$ cat src/rtl/noc_send_arbiter.sv
// Packet-atomic round-robin injection arbiter for one network send port, gated per VC by peek flow control.
// Optional watchdog abort of a stalled packet when NOC_ARB_WDOG_EN is defined.
module noc_send_arbiter_lane #(
  parameter int DATA_W  = 32,
  parameter int VC_W    = 1,
  parameter int NUM_VCS = 2,
  parameter int FW      = 36
) (
  input  logic [FW-1:0]      flit,
  input  logic               valid,
  input  logic [NUM_VCS-1:0] nonfull_vcs,
  input  logic [NUM_VCS-1:0] holdoff,
  output logic               elig
);
  logic [VC_W-1:0] vc;
  assign vc = flit[DATA_W +: VC_W];

  // A VC outside the non-full vector can never be sent.
  always_comb begin
    elig = 1'b0;
    for (int v = 0; v < NUM_VCS; v++)
      if (vc == VC_W'(v)) elig = valid & nonfull_vcs[v] & ~holdoff[v];
  end
endmodule

module noc_send_arbiter #(
  parameter  int NUM_REQ     = 4,
  parameter  int DATA_W      = 32,
  parameter  int DEST_W      = 2,
  parameter  int VC_W        = 1,
  parameter  int NUM_VCS     = 2,
  parameter  int WDOG_CYCLES = 64,
  localparam int FW          = 2 + DEST_W + VC_W + DATA_W,
  localparam int IDX_W       = $clog2(NUM_REQ)
) (
  input  logic                  INIT_CLK,
  input  logic                  RESET,
  input  logic [NUM_REQ-1:0]    req_valid,
  input  logic [NUM_REQ*FW-1:0] req_flit,
  output logic [NUM_REQ-1:0]    req_ready,
  input  logic [NUM_VCS-1:0]    nonfull_vcs,
  output logic [FW-1:0]         flit_out,
  output logic                  en_put_flit,
  output logic [IDX_W-1:0]      grant_idx,
  output logic                  locked,
  output logic                  wdog_err
);
  typedef enum logic {S_IDLE, S_LOCKED} state_t;

  if (NUM_REQ < 2 || NUM_REQ > 8 || WDOG_CYCLES < 1) begin : g_bad_params
    $error("noc_send_arbiter: parameter out of range");
  end

  state_t               state_q, state_d;
  logic [IDX_W-1:0]     rr_ptr_q, rr_ptr_d, grant_idx_q, grant_idx_d;
  logic [NUM_VCS-1:0]   holdoff_q, holdoff_d;
  logic [FW-1:0]        flit_out_q, flit_out_d;
  logic                 en_put_q, en_put_d, wdog_err_q, wdog_err_d;
  logic [NUM_REQ-1:0]   elig;
  logic                 win_found;
  logic [IDX_W-1:0]     win_idx;
  logic [FW-1:0]        win_flit;
  logic [VC_W-1:0]      win_vc;
  int                   j;
`ifdef NOC_ARB_WDOG_EN
  localparam int CNT_W = $clog2(WDOG_CYCLES + 1);
  logic [CNT_W-1:0]     cnt_q, cnt_d;
`endif

  for (genvar i = 0; i < NUM_REQ; i++) begin : g_lane
    noc_send_arbiter_lane #(.DATA_W(DATA_W), .VC_W(VC_W), .NUM_VCS(NUM_VCS), .FW(FW)) u_lane (
      .flit(req_flit[i*FW +: FW]), .valid(req_valid[i]), .nonfull_vcs(nonfull_vcs),
      .holdoff(holdoff_q), .elig(elig[i]));
  end

  function automatic logic [IDX_W-1:0] nxt(input logic [IDX_W-1:0] i);
    return (int'(i) == NUM_REQ - 1) ? '0 : i + 1'b1;
  endfunction

  // Descending scan so the last hit is the first eligible at or after rr_ptr.
  always_comb begin
    win_found = 1'b0;
    win_idx   = '0;
    j         = 0;
    if (state_q == S_LOCKED) begin
      win_idx   = grant_idx_q;
      win_found = elig[grant_idx_q];
    end else begin
      for (int k = NUM_REQ - 1; k >= 0; k--) begin
        j = int'(rr_ptr_q) + k;
        if (j >= NUM_REQ) j = j - NUM_REQ;
        if (elig[j]) begin
          win_found = 1'b1;
          win_idx   = IDX_W'(j);
        end
      end
    end
    if (RESET) win_found = 1'b0;
    req_ready          = '0;
    req_ready[win_idx] = win_found;
  end

  assign win_flit = req_flit[int'(win_idx)*FW +: FW];
  assign win_vc   = win_flit[DATA_W +: VC_W];

  always_comb begin
    state_d     = state_q;
    rr_ptr_d    = rr_ptr_q;
    grant_idx_d = grant_idx_q;
    holdoff_d   = '0;
    en_put_d    = win_found;
    flit_out_d  = {1'b0, flit_out_q[FW-2:0]};
    wdog_err_d  = 1'b0;
`ifdef NOC_ARB_WDOG_EN
    cnt_d       = '0;
`endif
    if (win_found) begin
      flit_out_d  = {1'b1, win_flit[FW-2:0]};
      grant_idx_d = win_idx;
      for (int v = 0; v < NUM_VCS; v++)
        if (win_vc == VC_W'(v)) holdoff_d[v] = 1'b1;
      if (win_flit[FW-2]) begin
        state_d  = S_IDLE;
        rr_ptr_d = nxt(win_idx);
      end else begin
        state_d  = S_LOCKED;
      end
    end
`ifdef NOC_ARB_WDOG_EN
    else if (state_q == S_LOCKED) begin
      if (cnt_q == CNT_W'(WDOG_CYCLES - 1)) begin
        wdog_err_d = 1'b1;
        state_d    = S_IDLE;
        rr_ptr_d   = nxt(grant_idx_q);
      end else begin
        cnt_d = cnt_q + 1'b1;
      end
    end
`endif
  end

  always_ff @(posedge INIT_CLK or posedge RESET) begin
    if (RESET) begin
      state_q     <= S_IDLE;
      rr_ptr_q    <= '0;
      grant_idx_q <= '0;
      holdoff_q   <= '0;
      flit_out_q  <= '0;
      en_put_q    <= 1'b0;
      wdog_err_q  <= 1'b0;
`ifdef NOC_ARB_WDOG_EN
      cnt_q       <= '0;
`endif
    end else begin
      state_q     <= state_d;
      rr_ptr_q    <= rr_ptr_d;
      grant_idx_q <= grant_idx_d;
      holdoff_q   <= holdoff_d;
      flit_out_q  <= flit_out_d;
      en_put_q    <= en_put_d;
      wdog_err_q  <= wdog_err_d;
`ifdef NOC_ARB_WDOG_EN
      cnt_q       <= cnt_d;
`endif
    end
  end

  assign flit_out    = flit_out_q;
  assign en_put_flit = en_put_q;
  assign grant_idx   = grant_idx_q;
  assign locked      = (state_q == S_LOCKED);
  assign wdog_err    = wdog_err_q;
endmodule
$ cat config.mk
export PLATFORM = ihp-sg13g2
export DESIGN_NAME = noc_send_arbiter
export DESIGN_NICKNAME = d
export VERILOG_FILES = /design/src/rtl/noc_send_arbiter.sv
export SDC_FILE = /design/constraint.sdc
export NUM_CORES = 1
export LEC_CHECK = 0
export BUFFER_PORTS_ARGS = -buffer_cell sg13g2_buf_2
export CAP_MARGIN = 20
export CORE_MARGIN = 18
export CORE_UTILIZATION = 46
export CTS_CLUSTER_DIAMETER = 50
export DETAILED_ROUTE_END_ITERATION = 16
export PLACE_DENSITY = 0.84
export SYNTH_ARGS = -nofsm -noshare
export SYNTH_HDL_FRONTEND = slang
export SYNTH_SLANG_ARGS = --single-unit
$ cat constraint.sdc
create_clock -name INIT_CLK -period 1.8 [get_ports INIT_CLK]
set_input_delay 0.18 -clock INIT_CLK [delete_from_list [all_inputs] [get_ports INIT_CLK]]
set_output_delay 0.18 -clock INIT_CLK [all_outputs]
set_load 0.02 [all_outputs]
==> results of run 1 <==
-- layer usage --
metal / vias to the layer above / share of wire (%) / wire [um] / global-route usage (%)
Metal1: 1448 / - / - / -
Metal5: - / 0 / 0 / 0
Metal3: 99 / 39 / 6110 / 13.0
Metal2: 1369 / 58 / 9190 / 28.0
Metal4: 2 / 2.8 / 436 / 0
-- final cells by class --
cell class                      count  area, um^2  share of cell area [%]
Tie cell                            1        7.26                  0.0951
Multi-Input combinational cell    158        2880                    37.7
Clock inverter                      4        21.8                   0.285
Clock buffer                        9         131                    1.71
Inverter                           10        56.2                   0.737
Timing Repair Buffer              251        2390                    31.3
Sequential cell                    44        2160                    28.2
-- path summary, 6_finish.rpt --
| path | startpoint | end | slack (ns) | cells past startpoint |
|---|---|---|---|---|
| setup / recovery | holdoff_q[0]$_DFF_PP0_ | req_ready[3] | 0.009 | 10 |
| hold / removal | req_flit[143] | holdoff_q[0]$_DFF_PP0_ | 0.27 | 3 |
| setup reg to reg | holdoff_q[0]$_DFF_PP0_ | flit_out[19]$_DFFE_PP0P_ | 0.07 | 10 |
| hold reg to reg | flit_out[19]$_DFFE_PP0P_ | flit_out[19]$_DFFE_PP0P_ | 0.32 | 1 |
| max in group asynchronous | RESET | flit_out[13]$_DFFE_PP0P_ | 1.03 | 4 |
| min in group asynchronous | RESET | flit_out[20]$_DFFE_PP0P_ | 0.33 | 2 |
-- worst max-delay path: stages, from the launching register on --
cell	delay (ns)
dfrbpq_1	0.19
nor2b_2	0.05
a22oi_1	0.14
buf_2	0.12
nand2b_1	0.06
a221oi_1	0.21
nor2b_2	0.20
nor2_2	0.09
buf_8	0.11
nor3_1	0.09
buf_2	0.13
-- cells by family after synthesis --
logic type	count (synthesis)	synth area share, %
multiplexers	72	37.9
AND/OR/NAND/NOR	53	9.15
flip-flops	44	40.7
AO/OA/AOI/OAI	33	6.64
buffers and inverters	28	5.52
other	1	0.137
-- sequential cells by signal, indices dropped and copies added (netlist names) --
register and flops:
holdoff_q 2, grant_idx 2, flit_out 37, rr_ptr_q 2, locked 1
-- layout by cell type, fill, tap and decap left out, types with 5 or more instances in the layout --
cell type / n
inv_1: 13
and2_1: 7
dfrbpq_1: 44
nand2_1: 9
a221oi_1: 5
a22oi_1: 6
mux4_1: 35
nor2_1: 5
nand3_1: 5
buf_1: 29
nor2b_1: 5
o21ai_1: 9
mux2_1: 37
buf_2: 209
buf_8: 10
a21oi_1: 8
buf_4: 12
-- repair_timing --
action                                  4_1_cts  5_1_grt
hold endpoints to repair                      0        0
setup buffers                                 4       14
pin swaps                                     1        7
cloned                                        0        0
resized for setup                             1       19
endpoints found under the setup margin        1       21
-- power by group through the flow --
stage                     clock network (mW)  logic (mW)  registers, mW
final                                  0.402        3.24           2.16
after global routing                   0.447        3.44           2.20
after CTS                              0.413        3.11           2.16
after detailed placement                   0        3.05           2.18
after global placement                     0        2.98           2.16
after floorplan                            0        1.95           2.39
==> flow_summary.toml, run 1 <==
[pwr]
total_leakage_power_nw = 291
p_total_mw = 5.81
peakVddDrop_mv = 7.13
pwr-share-seq_pct = 37.2
p_sw_mw = 1.77
p_int_mw = 4.04
swShare_pct = 30.5
combPwrFrac_pct = 55.8
cellPowerDensity_mw_per_mm2 = 761
p_clk_share_pct = 6.9

[placement]
post_dp_cell_area_mm2 = 0.00723
gp_congestion = 0.525
place_inst = 446
dp_hpwl_um = 13100
numPortBuffers = 196
pre_cts_ws_ns = -0.0517

[sta]
fmax_mhz = 558
rsz0062_at_grt = "yes"
fin_ws_ns = 0.00934
post-route-period-util_pct = 99.5
drv_fanout = 0
finClkSkew_ns = 0.00533
relSlewSlack_pct = 89.1
fin_setup_tns_ns = 0
tightest_slew_ns = 0.273
setup_viol = 0
period_minus_slack_ns = 1.79
worst_hold_slack_ns = 0.266
hold_violations = 0
report.final.slew_viol_count = 0

[status]
outcome = "completed"

[die]
rows = 28
initial_core_util_pct = 46.7
dieArea_mm2 = 0.0205
io_pins = 202
core_area_mm2 = 0.0113
die_h_um = 143
die_w_um = 143
tap-cell-count = 0

[clock_network]
clock_path_buffers = 2
clock-root-buffer = "buf_4"
clock_latency_ns = 0.23
clk_pin_slew_ns = 0.04
cts_max_level = 3
clock_sinks = 44
cts_hold_buf = 0
cts_tree = "done"
cts_buffers = 9

[synth]
synth.area.top_cells = "dfrbpq_1, mux4_1, mux2_1, a21oi_1, o21ai_1"
synth_cell_types = 31
yosysMostFrequentCell = "dfrbpq_1"
syn_area_mm2 = 0.00530
ys_ff_latch = 44
yosysTopAreaCellShare_pct = 40.7
synth.avg_cell_area_um2 = 22.9
yosysWarnings = 1
netlist_top_cells_count = "dfrbpq_1, mux2_1, mux4_1"
yosys.area.top_type = "dfrbpq_1"
ys_seq_area_share_pct = 40.7
netlist_instances = 231
synth_nets = 387
synth_ff_type = "dfrbpq_1"

[grt]
overflow = 0
gr-usage-all-layers_pct = 9.81
grt_pass1_vias = 2843
grt_start_max_net_pins = 9
antenna_found_initial = 0
grt_pass1_wl_um = 21900

[layout]
final_net_count = 631
diodes = 0
stdcell_count = 477
design_area_mm2 = 0.00764
utilization_pct = 67.4
fillers = 549
drive_above_1_share_pct = 50.9
areaGrowthSynthToFinish_pct = 44.2

[route]
drtIter0Drc = 244
drt-total-wl_um = 15700
drt-pass1-iter-count = 4
num_vias = 2918
postRouteAntennaNets = 0
via_per_inst = 6.12
wl_per_cell_um = 33.0
drcViolationCount = 0

[setup_path]
worstPathArrival_ns = 1.61
path_class = "reg2out"
worstPathMaxFanout = 8
startpoint_type = "register"
crit_path_end_kind = "output pin"
worstPathRequired_ns = 1.62

[hold_path]
hp-class = "in2reg"

[run]
maxCapViolations = 0
Note: power is estimated with default switching activity, not from simulation.
==> run 2: changes to the inputs <==
Settings changed: CELL_PAD_IN_SITES_DETAIL_PLACEMENT set to 1, CELL_PAD_IN_SITES_GLOBAL_PLACEMENT set to 1, CORE_UTILIZATION 46 to 35, GPL_TIMING_DRIVEN set to 0, PLACE_DENSITY 0.84 to 0.83.
==> run 2 against run 1 <==
Power increased by 10%. Worst setup slack got worse by 0.0077 ns. Utilization decreased by 12 points. Routed wire length increased by 20%. Final cell count increased by 7.5%. Critical path type unchanged.
==> flow_summary.toml, run 2 (synthesized netlist as in run 1, its figures left out) <==
[route]
via_per_inst = 5.94
drcViolationCount = 0
num_vias = 3048
postRouteAntennaNets = 0
drtIter0Drc = 168
wl_per_cell_um = 36.7
drt-pass1-iter-count = 4
drt-total-wl_um = 18800

[sta]
hold_violations = 0
finClkSkew_ns = 0.00315
relSlewSlack_pct = 90.5
rsz0062_at_grt = "yes"
period_minus_slack_ns = 1.80
fmax_mhz = 556
setup_viol = 0
fin_setup_tns_ns = 0
report.final.slew_viol_count = 0
drv_fanout = 0
post-route-period-util_pct = 99.9
tightest_slew_ns = 0.239

[setup_path]
worstPathRequired_ns = 1.62
cp_top_family = "buffers and inverters"
r2r-start = "holdoff_q[0]$_DFF_PP0_"
worstPathMaxFanout = 6
path_class = "reg2out"
crit_path_end_kind = "output pin"
worstPathArrival_ns = 1.62
critPathSlowestCell = "dfrbpq_1"
startpoint_type = "register"
crit_chain = "nor2b_2 -> a22oi_1 -> buf_8 -> buf_1 -> nand2b_1 -> a221oi_1 -> nor2b_2 -> nor2_2 -> buf_8 -> buf_16 -> nor3_2 -> buf_2"
crit_start = "holdoff_q[0]$_DFF_PP0_"
cp_num_buf_inv = 5
critical_path.max_stage_delay_ns = 0.19

[clock_network]
cts_tree = "done"
cts_max_level = 3
cts_hold_buf = 0
clock_sinks = 44
clock_path_buffers = 2
cts_buffers = 9
clock-root-buffer = "buf_4"
clk_pin_slew_ns = 0.05
clock_latency_ns = 0.23

[layout]
diodes = 0
mostFrequentLayoutCells = "buf_2, buf_1, dfrbpq_1, mux2_1, mux4_1"
design_area_mm2 = 0.00821
drive_above_1_share_pct = 50.1
largest_reg_flops = 37
final_common_cell = "buf_2"
areaGrowthSynthToFinish_pct = 55.0
final_net_count = 667

[pwr]
peakVddDrop_mv = 6.41
cellPowerDensity_mw_per_mm2 = 780
total_leakage_power_nw = 428
p_total_mw = 6.40

[run]
maxCapViolations = 0

[hold_path]
hp-class = "in2async"

[grt]
gr-usage-all-layers_pct = 9.64
grt_pass1_vias = 3269
antenna_found_initial = 0
grt_pass1_wl_um = 26800
grt_start_max_net_pins = 9
overflow = 0

[die]
core_area_mm2 = 0.0148
initial_core_util_pct = 35.8
die_w_um = 159
die_h_um = 159
rows = 32
tap-cell-count = 0
io_pins = 202
dieArea_mm2 = 0.0253

[placement]
dp_hpwl_um = 15100
post_dp_cell_area_mm2 = 0.00725
gp_congestion = 0.597
numPortBuffers = 196

[status]
outcome = "completed"
[run 2: layout make-up]
cell class	instances	area (um^2)
clock buffers	9	131
flip-flops and latches	44	2160
fillers	984	6600
inverters	10	54.4
tie cells	1	7.26
multi-input cells	158	2910
clock inverters	4	21.8
repair buffers	271	2660
plain buffers	16	270
[run 2: worst reg2reg max path: cells and delay by family, from the launching register on]
family	cells	stage delay, ns
buf+inv	5	0.58
compound gates	5	0.57
simple gates	3	0.34
flops	1	0.18
[run 2: path summary, 6_finish.rpt]
| kind | slack (ns) | cells past startpoint | to |
|---|---|---|---|
| max in group asynchronous | 1.00 | 5 | flit_out[15]$_DFFE_PP0P_ |
| max | 0.002 | 12 | req_ready[3] |
| min | 0.28 | 3 | flit_out[4]$_DFFE_PP0P_ |
| max reg2reg | 0.01 | 13 | rr_ptr_q[1]$_DFFE_PP0P_ |
| min reg2reg | 0.32 | 1 | flit_out[13]$_DFFE_PP0P_ |
| min in group INIT_CLK | 0.29 | 4 | rr_ptr_q[0]$_DFFE_PP0P_ |
[run 2: repair_timing]
item	CTS	global route
resized for setup	47	39
setup endpoints to repair	45	44
gates cloned	0	0
setup buffers	42	21
pin swaps	17	19
[run 2: where the power goes]
part           internal (mW)  switching, mW
Sequential              1.99          0.173
Clock                  0.191          0.223
Combinational           2.25           1.58
[run 2: routing by layer]
layer | wire [um] | vias up | track usage [%]
Metal5 | 0 | - | 0
Metal4 | 481 | 0 | 0
Metal3 | 6990 | 65 | 13.5
Metal2 | 11300 | 1457 | 26.6
Metal1 | - | 1526 | -
[run 2: stage by stage]
step                      cells  hold WS (ns)  utilization (%)  setup slack (ns)
after global routing        513         0.270             55.4            -0.117
final                       513         0.285             55.4           0.00166
after detailed placement    451         0.309             49.0            -0.837
after floorplan             231         0.319                -             0.225
after global placement      427         0.309             47.8           -0.0584
after CTS                   503         0.275             54.4           -0.0707
